File: config.mk
export PLATFORM = ihp-sg13g2
export DESIGN_NAME = bit32_1to4demux_reg
export DESIGN_NICKNAME = d
export VERILOG_FILES = /design/src/rtl/bit32_1to4demux_reg.sv
export SDC_FILE = /design/constraint.sdc
export NUM_CORES = 1
export LEC_CHECK = 0
export ABC_AREA = 1
export CORE_MARGIN = 18
export CORE_UTILIZATION = 50
export DETAILED_ROUTE_END_ITERATION = 10
export DONT_BUFFER_PORTS = 1
export PLACE_DENSITY = 0.68
export SLEW_MARGIN = 20
export SYNTH_ARGS = -nofsm -noshare
export SYNTH_HDL_FRONTEND = slang
export SYNTH_SLANG_ARGS = --single-unit
File: constraint.sdc
create_clock -name clk -period 4.3 [get_ports clk]
set_input_delay 1.29 -clock clk [delete_from_list [all_inputs] [get_ports clk]]
set_output_delay 1.29 -clock clk [all_outputs]
set_load 0.05 [all_outputs]
File: src/rtl/bit32_1to4demux_reg.sv
// Registered 1-to-4 demultiplexer with a one-entry holding register per channel.
// Optional per-channel saturating transfer counters are built when DEMUX_CNT_EN is defined.
module bit32_1to4demux_reg #(
   parameter int WIDTH = 32,
   parameter int CNT_W = 16
) (
   input  logic             clk,
   input  logic             rst,
   input  logic [WIDTH-1:0] in_data,
   input  logic [1:0]       in_sel,
   input  logic             in_valid,
   output logic             in_ready,
   output logic [WIDTH-1:0] out_data0,
   output logic [WIDTH-1:0] out_data1,
   output logic [WIDTH-1:0] out_data2,
   output logic [WIDTH-1:0] out_data3,
   output logic [3:0]       out_valid,
   input  logic [3:0]       out_ready,
   input  logic             cnt_clr,
   output logic [CNT_W-1:0] cnt0,
   output logic [CNT_W-1:0] cnt1,
   output logic [CNT_W-1:0] cnt2,
   output logic [CNT_W-1:0] cnt3
);

   logic [WIDTH-1:0] data_arr [4];
   logic [CNT_W-1:0] cnt_arr  [4];
   logic             in_accept;

   // Only the addressed channel gates acceptance, so a stalled channel never blocks the others.
   assign in_ready  = ~rst & (~out_valid[in_sel] | out_ready[in_sel]);
   assign in_accept = in_valid & in_ready;

   genvar gi;
   generate
      for (gi = 0; gi < 4; gi++) begin : g_ch
         logic             accept_n;
         logic             xfer_n;
         logic             valid_q;
         logic             valid_d;
         logic [WIDTH-1:0] data_q;
         logic [WIDTH-1:0] data_d;

         assign accept_n = in_accept & (in_sel == 2'(gi));
         assign xfer_n   = valid_q & out_ready[gi];

         // A fill wins over a drain, which gives back-to-back transfers with no bubble.
         always_comb begin
            valid_d = valid_q;
            data_d  = data_q;
            if (accept_n) begin
               valid_d = 1'b1;
               data_d  = in_data;
            end else if (xfer_n) begin
               valid_d = 1'b0;
            end
         end

         always_ff @(posedge clk or posedge rst) begin
            if (rst) begin
               valid_q <= 1'b0;
               data_q  <= '0;
            end else begin
               valid_q <= valid_d;
               data_q  <= data_d;
            end
         end

         assign out_valid[gi] = valid_q;
         assign data_arr[gi]  = data_q;

`ifdef DEMUX_CNT_EN
         logic [CNT_W-1:0] cnt_q;
         logic [CNT_W-1:0] cnt_d;

         // Clear beats increment; the count sticks at all-ones instead of wrapping.
         always_comb begin
            cnt_d = cnt_q;
            if (cnt_clr) begin
               cnt_d = '0;
            end else if (xfer_n && (cnt_q != {CNT_W{1'b1}})) begin
               cnt_d = cnt_q + 1'b1;
            end
         end

         always_ff @(posedge clk or posedge rst) begin
            if (rst) begin
               cnt_q <= '0;
            end else begin
               cnt_q <= cnt_d;
            end
         end

         assign cnt_arr[gi] = cnt_q;
`else
         assign cnt_arr[gi] = '0;
`endif
      end
   endgenerate

`ifndef DEMUX_CNT_EN
   logic unused_cnt_clr;
   assign unused_cnt_clr = cnt_clr;
`endif

   assign out_data0 = data_arr[0];
   assign out_data1 = data_arr[1];
   assign out_data2 = data_arr[2];
   assign out_data3 = data_arr[3];

   assign cnt0 = cnt_arr[0];
   assign cnt1 = cnt_arr[1];
   assign cnt2 = cnt_arr[2];
   assign cnt3 = cnt_arr[3];

endmodule

File: ihp-sg13g2_excerpts/config.mk
# Excerpt of ihp-sg13g2/config.mk
# A value set with ?= is a default, which the design's own settings replace.
export DONT_USE_CELLS += \
sg13g2_lgcp_1 \
sg13g2_sighold \
sg13g2_slgcp_1 \
sg13g2_dfrbp_2
export IO_PLACER_V ?= Metal2
export IO_PLACER_H ?= Metal3
export CORE_MARGIN ?= 17.5
export PLACE_DENSITY ?= 0.65
export MIN_ROUTING_LAYER    ?= Metal2
export MAX_ROUTING_LAYER    ?= Metal5
File: ihp-sg13g2_excerpts/tech.lef
# Excerpt of ihp-sg13g2/lef/sg13g2_tech.lef
LAYER Metal2
  TYPE ROUTING ;
  DIRECTION VERTICAL ;
  PITCH 0.48 ;
  WIDTH 0.20 ;
END Metal2
LAYER Metal3
  TYPE ROUTING ;
  DIRECTION HORIZONTAL ;
  PITCH 0.42 ;
  WIDTH 0.20 ;
END Metal3
LAYER Metal4
  TYPE ROUTING ;
  DIRECTION VERTICAL ;
  PITCH 0.48 ;
  WIDTH 0.20 ;
END Metal4
LAYER Metal5
  TYPE ROUTING ;
  DIRECTION HORIZONTAL ;
  PITCH 0.42 ;
  WIDTH 0.20 ;
END Metal5
# Excerpt of ihp-sg13g2/lef/sg13g2_stdcell.lef
SITE CoreSite
  CLASS CORE ;
  SIZE 0.48 BY 3.78 ;
END CoreSite
File: ihp-sg13g2_excerpts/setRC.tcl
# Excerpt of ihp-sg13g2/setRC.tcl
# Resistance in kohm and capacitance in pF, per um of wire. Final timing uses extracted values instead.
set_layer_rc -layer Metal2 -resistance 2.53519E-03 -capacitance 1.69121E-04
set_layer_rc -layer Metal3 -resistance 1.54329E-03 -capacitance 1.82832E-04
set_layer_rc -layer Metal4 -resistance 6.31424E-04 -capacitance 1.66454E-04
set_layer_rc -layer Metal5 -resistance 6.84051E-04 -capacitance 8.57431E-05
set_wire_rc -signal -resistance 2.07259E-03 -capacitance 1.73072E-04
set_wire_rc -clock -resistance 2.48603E-03 -capacitance 1.44812E-04
File: ihp-sg13g2_excerpts/cells.lib
/* An excerpt, not the whole library; the values are those that the flow read. Cells: for some kinds
   of gate, the type with the most instances after synthesis (run 1). It also covers part of the
   worst setup path after layout (run 1). Some of that path's arcs have their delay table, with only
   the index points near the path's slews and loads. Other cells, attributes and tables are omitted.
   */
/* ihp-sg13g2/lib/sg13g2_stdcell_typ_1p20V_25C.lib */
library (sg13g2_stdcell_typ_1p20V_25C) {
  delay_model : table_lookup;
  capacitive_load_unit (1,pf);
  leakage_power_unit : "1pW";
  time_unit : "1ns";
  voltage_unit : "1V";
  nom_temperature : 25;
  nom_voltage : 1.2;
  operating_conditions (sg13g2_stdcell_typ_1p20V_25C) {
    process : 1;
    temperature : 25;
    voltage : 1.2;
  }
  lu_table_template (TIMING_DELAY_7x7ds1) {
    variable_1 : input_net_transition;
    variable_2 : total_output_net_capacitance;
  }
  cell (sg13g2_a21oi_2) {
    area : 14.5152;
    pin (Y) {
      direction : "output";
      function : "!((A1*A2)+B1)";
      timing () {
        related_pin : "A2";
        timing_sense : negative_unate;
        timing_type : combinational;
        cell_rise (TIMING_DELAY_7x7ds1) {
          index_1 ("0.0186, 0.0966, 0.174");
          index_2 ("0.078, 0.1296");
          values ( \
            "0.276053, 0.425305", \
            "0.309313, 0.458601", \
            "0.338073, 0.487466" \
          );
        }
      }
    }
    pin (A1) {
      direction : "input";
      capacitance : 0.00581304;
      rise_capacitance : 0.00575811;
      fall_capacitance : 0.00586796;
    }
    pin (A2) {
      direction : "input";
      capacitance : 0.00608028;
      rise_capacitance : 0.00617136;
      fall_capacitance : 0.0059892;
    }
    pin (B1) {
      direction : "input";
      capacitance : 0.00564011;
      rise_capacitance : 0.00578165;
      fall_capacitance : 0.00549856;
    }
  }
  cell (sg13g2_buf_1) {
    area : 7.2576;
    cell_leakage_power : 110.317;
    pin (X) {
      direction : "output";
      function : "A";
    }
    pin (A) {
      direction : "input";
      capacitance : 0.00226339;
      rise_capacitance : 0.00229273;
      fall_capacitance : 0.00223405;
    }
  }
  cell (sg13g2_dfrbpq_1) {
    area : 48.9888;
    cell_leakage_power : 510.516;
    pin (Q) {
      direction : "output";
      function : "IQ";
    }
    pin (CLK) {
      direction : "input";
      capacitance : 0.00276968;
      rise_capacitance : 0.00296935;
      fall_capacitance : 0.00253673;
    }
    pin (D) {
      direction : "input";
      capacitance : 0.00141962;
      rise_capacitance : 0.00140953;
      fall_capacitance : 0.00142972;
    }
    pin (RESET_B) {
      direction : "input";
      capacitance : 0.00508666;
      rise_capacitance : 0.00509659;
      fall_capacitance : 0.00507838;
    }
    ff (IQ,IQN) {
      clear : "RESET_B'";
      clocked_on : "CLK";
      next_state : "D";
    }
  }
  cell (sg13g2_inv_1) {
    area : 5.4432;
    cell_leakage_power : 63.0032;
    pin (Y) {
      direction : "output";
      function : "!(A)";
    }
    pin (A) {
      direction : "input";
      capacitance : 0.00286745;
      rise_capacitance : 0.0029192;
      fall_capacitance : 0.00281571;
    }
  }
  cell (sg13g2_nand2_1) {
    area : 7.2576;
    cell_leakage_power : 81.2456;
    pin (Y) {
      direction : "output";
      function : "!(A*B)";
      timing () {
        related_pin : "A";
        timing_sense : negative_unate;
        timing_type : combinational;
        cell_rise (TIMING_DELAY_7x7ds1) {
          index_1 ("0.0186, 0.0966, 0.174");
          index_2 ("0.001, 0.0234, 0.039");
          values ( \
            "0.022718, 0.0868603, 0.130096", \
            "0.0437056, 0.129513, 0.174291", \
            "0.0541793, 0.163308, 0.213434" \
          );
        }
      }
    }
    pin (A) {
      direction : "input";
      capacitance : 0.00288593;
      rise_capacitance : 0.00292764;
      fall_capacitance : 0.00284422;
    }
    pin (B) {
      direction : "input";
      capacitance : 0.00297812;
      rise_capacitance : 0.00309603;
      fall_capacitance : 0.0028602;
    }
  }
  cell (sg13g2_nand2_2) {
    area : 10.8864;
    pin (Y) {
      direction : "output";
      function : "!(A*B)";
      timing () {
        related_pin : "A";
        timing_sense : negative_unate;
        timing_type : combinational;
        cell_fall (TIMING_DELAY_7x7ds1) {
          index_1 ("0.174, 0.3294, 0.6408");
          index_2 ("0.001, 0.0468");
          values ( \
            "0.0604594, 0.205843", \
            "0.0763355, 0.262417", \
            "0.099341, 0.346731" \
          );
        }
      }
    }
    pin (A) {
      direction : "input";
      capacitance : 0.00559162;
      rise_capacitance : 0.00568422;
      fall_capacitance : 0.00549903;
    }
    pin (B) {
      direction : "input";
      capacitance : 0.00571313;
      rise_capacitance : 0.00595231;
      fall_capacitance : 0.00547395;
    }
  }
  cell (sg13g2_nor2_2) {
    area : 10.8864;
    pin (Y) {
      direction : "output";
      function : "!(A+B)";
      timing () {
        related_pin : "A";
        timing_sense : negative_unate;
        timing_type : combinational;
        cell_rise (TIMING_DELAY_7x7ds1) {
          index_1 ("0.0186, 0.0966");
          index_2 ("0.039, 0.0648, 0.108");
          values ( \
            "0.15156, 0.226241, 0.351065", \
            "0.183051, 0.258155, 0.383367" \
          );
        }
      }
      timing () {
        related_pin : "B";
        timing_sense : negative_unate;
        timing_type : combinational;
        cell_fall (TIMING_DELAY_7x7ds1) {
          index_1 ("0.0186, 0.0966");
          index_2 ("0.001, 0.0234");
          values ( \
            "0.0197571, 0.0476104", \
            "0.0386333, 0.0870498" \
          );
        }
      }
    }
    pin (A) {
      direction : "input";
      capacitance : 0.00580332;
      rise_capacitance : 0.0057576;
      fall_capacitance : 0.00584904;
    }
    pin (B) {
      direction : "input";
      capacitance : 0.00560432;
      rise_capacitance : 0.00575112;
      fall_capacitance : 0.00545751;
    }
  }
}
; ---- Cells and area after synthesis (run 1), for the excerpt's cell types
[synth_cell_usage]
columns = cell, n, total_area_um2
row1 = nand2_1, 262, 1901.5
row2 = dfrbpq_1, 132, 6466.5
row3 = buf_1, 95, 689.5
row4 = inv_1, 8, 43.5
row5 = nand2_2, 2, 21.8
row6 = nor2_2, 2, 21.8
row7 = a21oi_2, 1, 14.5
row8 = other types (11), 181, 2148.2
row9 = total, 683, 11307.3

; ---- Slew, load and delay along the final worst setup path (run 1)
; With extracted wires. A load is pins plus wire; the timer also models wire resistance, so a delay can differ from the table's value at that load.
[layout_path_start]
kind = input to output
port_arrival_ns = 1.2900
[layout_arcs]
columns = cell, arc, edge_in_out, input_wire_delay_ns, input_transition_ns, fanout, load_pF, cell_delay_ns
row1 = nor2_2, A->Y, fall->rise, 0.0004, 0.0008, 6, 0.0396, 0.1460
row2 = nand2_2, A->Y, rise->fall, 0.0003, 0.1747, 1, 0.0034, 0.0683
row3 = nand2_1, A->Y, fall->rise, 0.0000, 0.0490, 1, 0.0072, 0.0510
row4 = nor2_2, B->Y, rise->fall, 0.0001, 0.0476, 2, 0.0151, 0.0490
row5 = a21oi_2, A2->Y, fall->rise, 0.0002, 0.0382, 7, 0.0950, 0.3304
[layout_path_end]
arrival_ns = 1.9418
t_required_ns = 3.0100
slack_ns = 1.0682

==> results of run 1 <==
-- flip-flops by register name, summed over array words and instances, names as in the netlist --
signal / count
g_ch.valid_q: 4
out_data0: 32
out_data1: 32
out_data2: 32
out_data3: 32
-- Yosys cell counts (all sizes together) --
| library cell | n |
|---|---|
| tielo | 1 |
| dfrbpq | 132 |
| nand2 | 264 |
| nor2 | 6 |
| nand4 | 132 |
| a21oi | 1 |
| nor3 | 1 |
| buf | 128 |
| nor2b | 1 |
| inv | 10 |
| nand3 | 3 |
| o21ai | 4 |
-- worst paths after layout --
| path | from | to | slack [ns] | cells after the start |
|---|---|---|---|---|
| hold reg to reg | out_data0[24]$_DFFE_PP0P_ | out_data0[24]$_DFFE_PP0P_ | 0.45 | 2 |
| max in group asynchronous | rst | out_data3[14]$_DFFE_PP0P_ | 1.78 | 7 |
| setup reg to reg | g_ch[3].valid_q$_DFFE_PP0P_ | out_data3[16]$_DFFE_PP0P_ | 1.94 | 13 |
| min in group asynchronous | rst | out_data1[29]$_DFFE_PP0P_ | 1.26 | 2 |
| hold / removal | out_data0[24]$_DFFE_PP0P_ | out_data0[24]$_DFFE_PP0P_ | 0.45 | 2 |
| setup / recovery | in_sel[1] | in_ready | 1.07 | 5 |
-- worst max-delay path, delay by kind of cell --
| family | cells | cell delay [ns] |
|---|---|---|
| AO/OA/AOI/OAI | 1 | 0.33 |
| AND/OR/NAND/NOR | 4 | 0.32 |
-- through the flow --
step,cells,utilization
2_1_floorplan,746,-
3_3_place_gp,694,0.500
3_5_place_dp,694,0.500
4_1_cts,747,0.570
5_1_grt,747,0.570
6_report,747,0.570
-- where the power goes --
group          internal (mW)  switching, mW
sequential              2.00          0.564
clock                   1.10          0.442
combinational         0.0906          0.186
-- cell type report --
class	instances	area, sq um
Fill cell	1169	9500
Sequential cell	132	6470
Multi-Input combinational cell	412	3510
Clock buffer	49	1500
Timing Repair Buffer	76	552
Tie cell	64	464
Inverter	10	58.1
Clock inverter	4	21.8
-- routing by layer --
layer	GRT usage	vias up	wire length, um
Metal5	0	-	0
Metal4	0.00259	0	825
Metal3	0.155	129	11700
Metal2	0.233	2302	12700
Metal1	-	2403	-
-- cell families after synthesis --
logic type | share of synthesized area
buffers and inverters | 0.117
AND/OR/NAND/NOR | 0.306
other | 0.000642
flip-flops | 0.572
AO/OA/AOI/OAI | 0.00449
==> results.md, run 1 <==
- The maximum level of the CTS H-tree is 5.
- The CTS sink count is 132.
- The effective utilization at floorplan is 0.512.
- For this run, the number of Yosys warnings is 1.
- From left edge to right edge, the die measures 186 um.
- The clock period minus final worst setup slack is 3.23 ns.
- The total placed instance area is between 0.01 and 0.015 sq mm.
- The design received a total of 0 well taps at floorplan.
- The CTS tree is done.
- Input and output buffers added on the ports amount to 0.
- The maximum fanout count along the critical path is 7.
- Leaving out fill and tap cells, the most frequent cells in the layout are sg13g2_nand2_1, sg13g2_nand4_1, sg13g2_dfrbpq_1, sg13g2_buf_1, sg13g2_tielo.
- The maximum number of pins on one net before global-route repair is 133.
- The flow ran to the end, but the final reports show violations.
- In this run the mean area of a mapped cell was roughly 17 sq um.
- The number of distinct standard cells referenced by the synthesized netlist is 18.
- The sequential element share of the synthesized area is 0.572.
- The die covers 0.0347 sq mm.
- On the worst path, the slowest cell contributes a delay of between 0.3 and 0.4 ns.
- The top-area cell type share of the netlist area is 0.572.
- The number of standard-cell rows in the floorplan is 39.
- The routability-driven placement congestion ratio is 0.617.
- The core region is 0.0221 sq mm.
- The via count of the first global-routing pass was 4819.
- Among the stages of the critical path, the cell type that occurs most often is sg13g2_nor2_2.
- The clock transition at the registers of the reported paths is 0.02 ns.
- The type of the most critical hold path is flip-flop to flip-flop.
- Prior to clock tree synthesis, the placed netlist has a worst setup slack of between 1 and 1.5 ns.
- Traced cell by cell, the critical path runs through nor2_2 -> nand2_2 -> nand2_1 -> nor2_2 -> a21oi_2.
- The first detailed-routing pass took 4 iterations.
- Of the available clock period, the critical path in the final layout requires 0.752.
- The worst setup slack after layout is around 1.1 ns.
- Dividing total power by cell area gives a power density of approximately 350 mW/mm^2.
- The placed wire-length estimate after detailed placement is 19.5 mm.
- For this block, the via count after detailed routing is 4834.
- After clock tree synthesis, the repair step resized 0 gates.
- The final-stage net count is between 700 and 800.
- The type of origin of the critical path is an input port.
- The final reports fail on max-fanout violations.
- Summed over all failing endpoints, the final setup total negative slack is 0 ns.
- Of the cells placed in the final design, the portion with a size suffix greater than 1 is 0.0750.
- The initial antenna violation count is 0.
- The die outline height is 186 um.
- VDD sags by at most 0.00344 V.
- After global routing the overflow that remains totals 0.
- The total CTS buffers is 49.
- The number of nets still failing antenna checks after routing is 0.
- After detailed routing, the number of vias per cell comes to 6.47.
- The first global-routing pass estimated 37.2 mm of wire.
- The post-cts hold buffer count is 0.
- The start-to-end type of the worst setup path is input port to output pin.
- For the pin with the worst max-slew slack, the measured transition is ~0.44 ns.
- At the later pin of the worst-skew pair, clock insertion delay measures 0.36 ns.
- The largest total area in the synthesized netlist belongs to sg13g2_dfrbpq_1.
- The area added between synthesis and finish is 11.2%.
- The worst setup path is captured at an output pin.
- The number of ports placed on the die boundary is between 200 and 250.
- The endpoint arrival time on the critical path is 1.94 ns.
- The required arrival time at the worst endpoint is ~3.0 ns.
- The number of failing hold endpoints at the final stage was 0.
- In this run, the number of DRC markers left after iteration 0 of detailed routing was about 400.
- The number of setup violations in the final report is 0.
- The number of maximum-capacitance violations is 0.
- For this run, the total global-route usage over all layers was measured as 0.0958.
- In the post-synthesis netlist, the biggest area contributors are sg13g2_dfrbpq_1, sg13g2_nand2_1, sg13g2_nand4_1.
- The fmax is 309 MHz.
- The max-fanout violation count was 1.
- The max-slew violation count is 0.
- The netlist area before placement is ~0.011 sq mm.
- The tightest hold path in the finished design has a slack of 0.446 ns.
- The total power after layout is 4.39 mW.
- The post-synthesis cell count is 683.
- The average routed wire per standard cell is 33.8 um.
- The post-layout instance area is around 0.013 sq mm.
- The library cell used most frequently in the layout, excluding fill and tap cells, is sg13g2_nand2_1.
- The cell at the root of the clock tree is sg13g2_buf_8.
- Across the routed clock network, the largest skew measured is approximately 0.0065 ns.
- The worst-case headroom to the max-slew limit is 0.825.
- The post-CTS setup repair buffer count is 0.
- Synthesis inferred 132 register bits.
- The repair_antennas step left the layout with diodes totalling 0.
- In the routed design, unresolved DRC markers number 0.
- The clock passes through at most 3 buffers.
- Setup repair after global routing left no endpoint under its margin.
- The total wirelength of the detailed-routed design is 25.2 mm.
- In this run the static leakage power is 669 nW.
- For this design, the slowest cell found on the critical path is sg13g2_a21oi_2.
Power figures use the tool's default switching activity.
==> run 2: changes to the inputs <==
Clock period 4.3 ns to 3.1 ns, I/O delays scaled along.
==> results.md, run 2 (synthesis results as in run 1) <==
- The type of origin of the critical path is an input port.
- Leaving out fill and tap cells, the most frequent cells in the layout are sg13g2_nand2_1, sg13g2_nand4_1, sg13g2_dfrbpq_1, sg13g2_buf_1, sg13g2_tielo.
- The endpoint arrival time on the critical path is 1.51 ns.
- The die is 186 um wide.
- The maximum fanout count along the critical path is 7.
- The number of ports placed on the die boundary is roughly 240.
- The number of failing hold endpoints at the final stage is 0.
- The leakage power is 674 nW.
- The power density over cell area is 482 mW/mm^2.
- The cell that appears most often on the critical path is sg13g2_nor2_2.
- The worst-case IR drop observed on VDD is around 0.0039 V.
- The critical path goes through nor2_2 -> nand2_2 -> nand2_1 -> nor2_2 -> a21oi_2 -> buf_2.
- The number of antenna diodes is 0.
- The number of gates resized after CTS was 0.
- The detailed router finished its first iteration with 312 violations.
- The setup skew after layout is 0.00517 ns.
- The run finished, with violations left.
- The routed via count is 4894.
- The worst setup timing slack at the placement stage is 0.649 ns.
- The clock net in this run drives a total of between 100 and 150 sinks.
- The count of cells in the finished layout, fillers not included, comes to approximately 750.
- The initial antenna violation count is 0.
- The maximum level of the CTS H-tree is 5.
- The floorplan step set the die height to 186 um.
- The share of the clock period used by the worst path after layout is 0.788.
- The final-stage net count is 792.
- The number of maximum-capacitance violations is 0.
- The worst-case headroom to the max-slew limit is 0.753.
- The library cell used most frequently in the layout, excluding fill and tap cells, is sg13g2_nand2_1.
- The final total negative setup slack is 0 ns.
- The layout cell share with drive strength beyond 1 is 0.0824.
- After legalization and detailed placement, the total HPWL measured 19.4 mm.
- The max-fanout violation count is 1.
- In the global route stage, overall resource usage came out at 0.0958.
- For the worst-skew pair, the clock arrives at the later sink with an insertion delay of 0.37 ns.
- The total wirelength of the detailed-routed design is approximately 25 mm.
- The area enclosed by the die boundary is 0.0347 sq mm.
- The global-route congestion overflow total is 0.
- The min-delay analysis places its worst path in the category flip-flop to flip-flop.
- The start-to-end type of the worst setup path is input port to output pin.
- The worst path meets setup with 0.659 ns of slack.
- The transition time at the pin with the least slew margin is approximately 0.62 ns.
- The worst path needs 2.44 ns of the cycle, external delays included.
- The region available for standard cell placement spans 0.0221 sq mm.
- The number of standard-cell rows in the floorplan is 39.
- The area growth from synthesis to layout is 11.7%.
- The max-slew violation count is 0.
- The effective utilization at floorplan is 0.512.
- In this run the deepest clock path goes through 3 buffers.
- The routability-driven placement congestion ratio is 0.614.
- In this run the clock root is driven by a sg13g2_buf_8.
- The clock transition at the registers of the reported paths is 0.02 ns.
- Setup repair after global routing left no endpoint under its margin.
- The required arrival time at the worst endpoint is 2.17 ns.
- For this run, design rule violations remaining after detail routing come to 0.
- The post-cts hold buffer count is 0.
- Clock tree synthesis inserted a total of 49 buffers.
- The average routed wire per standard cell is 33.4 um.
- The library cell contributing the largest single delay on the critical path is sg13g2_buf_2.
- The number of port buffers is 0.
- The CTS tree is done.
- The per-cell via count in the routed design is ~6.5.
- Entering global routing, the biggest net connects 133 pins.
- The post-layout instance area is 0.0126 sq mm.
- The via count of the first global-routing pass is 4851.
- The total instance count after detailed placement is 699.
- The checks that failed: max-fanout violations.
- The wire length of the first global-routing pass is 36.9 mm.
- STA classifies the critical path endpoint as an output pin.
- The number of setup violations in the final report is 0.
- The fmax is 410 MHz.
- The number of nets still failing antenna checks after routing is 0.
- Summing all placed instances gives a cell area of 0.0111 sq mm.
- The tapcell count is 0.
- For this run, the detailed router's first-pass iteration total came to 4.
- After clock tree synthesis, the setup repair step added 0 buffers.
- The maximum cell stage delay along the critical path is approximately 0.19 ns.
==> run 2: critical path, delay by kind of cell <==
kind	cells	cell delay, ns
AND/OR/NAND/NOR	4	0.30
AO/OA/AOI/OAI	1	0.08
buffers and inverters	1	0.19
==> run 2: path summary, 6_finish.rpt <==
kind,to,cells past startpoint,slack (ns),start
max,in_ready,6,0.66,in_sel[1]
max reg2reg,out_data2[16]$_DFFE_PP0P_,12,1.23,g_ch[3].valid_q$_DFFE_PP0P_
max in group asynchronous,out_data3[13]$_DFFE_PP0P_,6,1.25,rst
min in group asynchronous,g_ch[0].valid_q$_DFFE_PP0P_,2,0.88,rst
min,out_data0[24]$_DFFE_PP0P_,2,0.44,out_data0[24]$_DFFE_PP0P_
min reg2reg,out_data0[24]$_DFFE_PP0P_,2,0.44,out_data0[24]$_DFFE_PP0P_
==> run 2: area by class of cell <==
cell class	count	area, sq um
Fill cell	1130	9450
Multi-Input combinational cell	412	3510
Clock buffer	49	1500
Tie cell	64	464
Inverter	10	59.9
Clock inverter	4	21.8
Timing Repair Buffer	81	608
Sequential cell	132	6470
==> run 2: through the flow <==
step                      total power [mW]  hold WS [ns]   util
final                                 6.09         0.445  0.572
after global routing                  6.27         0.456  0.572
after CTS                             6.11         0.447  0.572
after detailed placement              3.96         0.440  0.503
after global placement                3.94         0.440  0.503
after floorplan                       3.85         0.275      -
==> run 2: power by group <==
part / internal (mW) / switching, mW / total [mW]
clock network: 1.53 / 0.612 / 2.14
registers: 2.78 / 0.779 / 3.56
logic: 0.127 / 0.257 / 0.385
total: 4.44 / 1.65 / 6.09
==> run 2: routing by layer <==
metal | track usage | routed length [um]
Metal5 | 0 | 22
Metal4 | 0.00233 | 662
Metal3 | 0.162 | 12100
Metal2 | 0.226 | 12400
==> run 3: changes to the inputs <==
Clock period 3.1 ns to 2.35 ns, I/O delays scaled along.
==> results.md, run 3 (synthesis results as in run 1) <==
- The Metal2 usage in global routing is 0.241.
- The die covers 0.0347 sq mm.
- The first-pass iteration count of the detailed router is 5.
- Across all layers, the routed design uses between 4000 and 5000 vias.
- The maximum fanout count along the critical path is 7.
- The post-CTS setup repair buffer count is 0.
- The clock period could shrink to ~2.0 ns.
- The startpoint identified for the worst register-to-register timing path is g_ch[3].valid_q$_DFFE_PP0P_.
- The clock share of power is 0.352.
- The net switching share of the total power is 0.272.
- 0 antenna diodes ended up in the layout.
- The cell repeated most along the worst path is sg13g2_nand2_1.
- The worst hold path cell count is 1.
- The worst hold path begins at out_ready[1].
- Setup repair after global routing left no endpoint under its margin.
- The part of the total power dissipated in sequential elements is 0.584.
- The fraction of power consumed by combinational cells is 0.065.
- The layout cell share with drive strength beyond 1 is 0.0961.
- The worst-case headroom to the max-slew limit is 0.869.
- The CTS sink count is roughly 130.
- The leakage power is 665 nW.
- Across the VDD grid, the largest voltage drop is 0.00485 V.
- The signal on the critical path passes through inv_2 -> nand2_1 -> nor2b_1 -> nor2_1 -> nand2_1 -> a21oi_2.
- The max-fanout violation count is 1.
- The placed wire-length estimate after detailed placement is 19.7 mm.
- The max-slew violation count came to 0.
- around 240 I/O pins were placed.
- The number of failing hold endpoints at the final stage is 0.
- The clock latency on the worst-skew pair is 0.36 ns.
- The width of the die is about 190 um.
- The type of the most critical hold path is input port to flip-flop.
- The final total negative setup slack is 0 ns.
- The most common cell after layout, fill and taps aside is sg13g2_nand2_1.
- The worst register-to-register path has a setup slack of 0.56 ns.
- The switching power of the nets is 2.19 mW.
- The cell at the root of the clock tree is sg13g2_buf_8.
- The detailed-route DRC error count is 0.
- The Metal4 usage is 0.
- Gates resized during post-CTS repair numbered 0.
- The maximum number of pins on one net before global-route repair is around 130.
- The number of setup violations in the final report is 0.
- Using the TritonRoute via totals, the vias-per-cell ratio works out to approximately 6.5.
- Across the whole layout, storage elements account for 0.00647 sq mm.
- The worst setup path is captured at an output pin.
- The count of filler cells inserted in the layout is 1154.
- The all-layer global routing usage is 0.0980.
- The first global-routing pass estimated 38.3 mm of wire.
- Based on the critical path, the design can be clocked at up to 503 MHz.
- The kind of cell adding the most delay to the critical path is compound AO/OA/AOI/OAI gates.
- Across all hold checks on the routed design, the worst slack comes to 0.417 ns.
- The initial DRC count is between 300 and 400.
- Global routing finished with a remaining overflow of 0.
- Port buffering added 0 buffers.
- After the last flow step, the layout net total stands at 800.
- For the worst setup path, the data required time is 1.64 ns.
- The most crowded layer after global routing is Metal2.
- TritonCTS built the clock tree.
- The post-cts hold buffer count is 0.
- For the worst flop-to-flop path, the logic depth is 10.
- The total wirelength of the detailed-routed design is ~26 mm.
- Routability-driven placement finished with a final weighted congestion of 0.611.
- The buffers plus inverters on the worst setup path is 1.
- The flow ran to the end, but the final reports show violations.
- The endpoint identified for the worst register-to-register timing path is out_data0[14]$_DFFE_PP0P_.
- The post-layout instance area is 0.0127 sq mm.
- The total CTS buffers is 49.
- The clock transition at the registers of the reported paths is 0.02 ns.
- Of the available clock period, the critical path in the final layout requires 0.846.
- The maximum clock path buffer count is 3.
- The start-to-end type of the worst setup path is input port to output pin.
- The multi-input combinational cells in the finished layout cover a total of 0.00351 sq mm.
- STA classifies the critical path startpoint as an input port.
- After detailed placement, the total cell area comes to 0.0112 sq mm.
- For the pin with the worst max-slew slack, the measured transition is 0.328 ns.
- The clock arrives with 0.00444 ns of skew.
- The maximum level of the CTS H-tree is 5.
- The area growth from synthesis to layout is 12.7%.
- For this run, the share of the core covered by cells in the final layout is 0.577.
- Max-cap violations in this run came to 0.
- Power spread over the standard cell area amounts to 631 mW/mm^2.
- In the layout the commonest cells are sg13g2_nand2_1, sg13g2_nand4_1, sg13g2_dfrbpq_1, sg13g2_buf_1, sg13g2_tielo.
- The library cell contributing the largest single delay on the critical path is sg13g2_a21oi_2.
- The via count of the first global-routing pass came to 4937.
- The Metal3 usage in global routing is 0.160.
- The worst hold path terminates at g_ch[1].valid_q$_DFFE_PP0P_.
- At the worst endpoint, the arrival time is 1.28 ns.
- The die is 186 um tall.
- Cell internal power was estimated by the tool at 5.86 mW.
- The tapcell count is 0.
- For this configuration, the core starts out at a cell density of 0.512.
- The final reports fail on max-fanout violations.
- The completed layout was analyzed and its total power is 8.05 mW.
- After detailed routing, the average wire length per cell comes to 33.9 um.
- The core footprint is about 0.022 sq mm.
- In this design, the stage delay of the slowest critical-path cell is 0.29 ns.
- The initial antenna violation count was 0.
- The number of nets still failing antenna checks after routing is 0.
- The number of standard-cell rows in the floorplan is 39.
## run 3: cell count changes in the layout (fill, tap and decap cells not counted)
| cell | change |
|---|---|
| sg13g2_buf_1 | -3 |
| sg13g2_buf_2 | +7 |
| sg13g2_buf_4 | +3 |
| sg13g2_buf_8 | +1 |
| sg13g2_inv_2 | -1 |
| sg13g2_inv_4 | +1 |
## run 3: metal layers
metal	vias to the layer above	wire [um]
Metal4	0	727
Metal5	-	0
Metal1	2432	-
Metal2	2357	12900
Metal3	137	12100
## run 3: how the worst max path moves through the flow
| stage | slack (ns) | cells past startpoint | start | to |
|---|---|---|---|---|
| 2_1_floorplan | 0.29 | 8 | in_sel[1] | in_ready |
| 4_1_cts | 0.32 | 5 | g_ch[3].valid_q$_DFFE_PP0P_ | in_ready |
| 3_5_place_dp | 0.17 | 11 | in_sel[0] | out_data0[14]$_DFFE_PP0P_ |
| 3_3_place_gp | 0.24 | 11 | in_sel[0] | out_data2[15]$_DFFE_PP0P_ |
| 5_1_grt | 0.23 | 5 | g_ch[3].valid_q$_DFFE_PP0P_ | in_ready |
| 6_report | 0.36 | 6 | in_sel[0] | in_ready |
## run 3: power by group through the flow
stage	combinational, mW	clock (mW)	sequential, mW
2_1_floorplan	0.486	0	4.58
3_3_place_gp	0.483	0	4.73
3_5_place_dp	0.510	0	4.73
4_1_cts	0.512	2.84	4.72
5_1_grt	0.584	2.96	4.75
6_report	0.519	2.83	4.70
## run 3: per-stage QoR
| step | setup slack (ns) | std cells |
|---|---|---|
| 2_1_floorplan | 0.290 | 746 |
| 3_3_place_gp | 0.238 | 707 |
| 3_5_place_dp | 0.175 | 707 |
| 4_1_cts | 0.321 | 760 |
| 5_1_grt | 0.231 | 760 |
| 6_report | 0.361 | 760 |
## run 3: cell type report
cell class,instances,share of cell area
sequential,132,0.507
multi-input combinational,412,0.275
clock buffer,49,0.118
timing repair buffer,89,0.0562
tie,64,0.0364
inverter,10,0.00498
clock inverter,4,0.00171
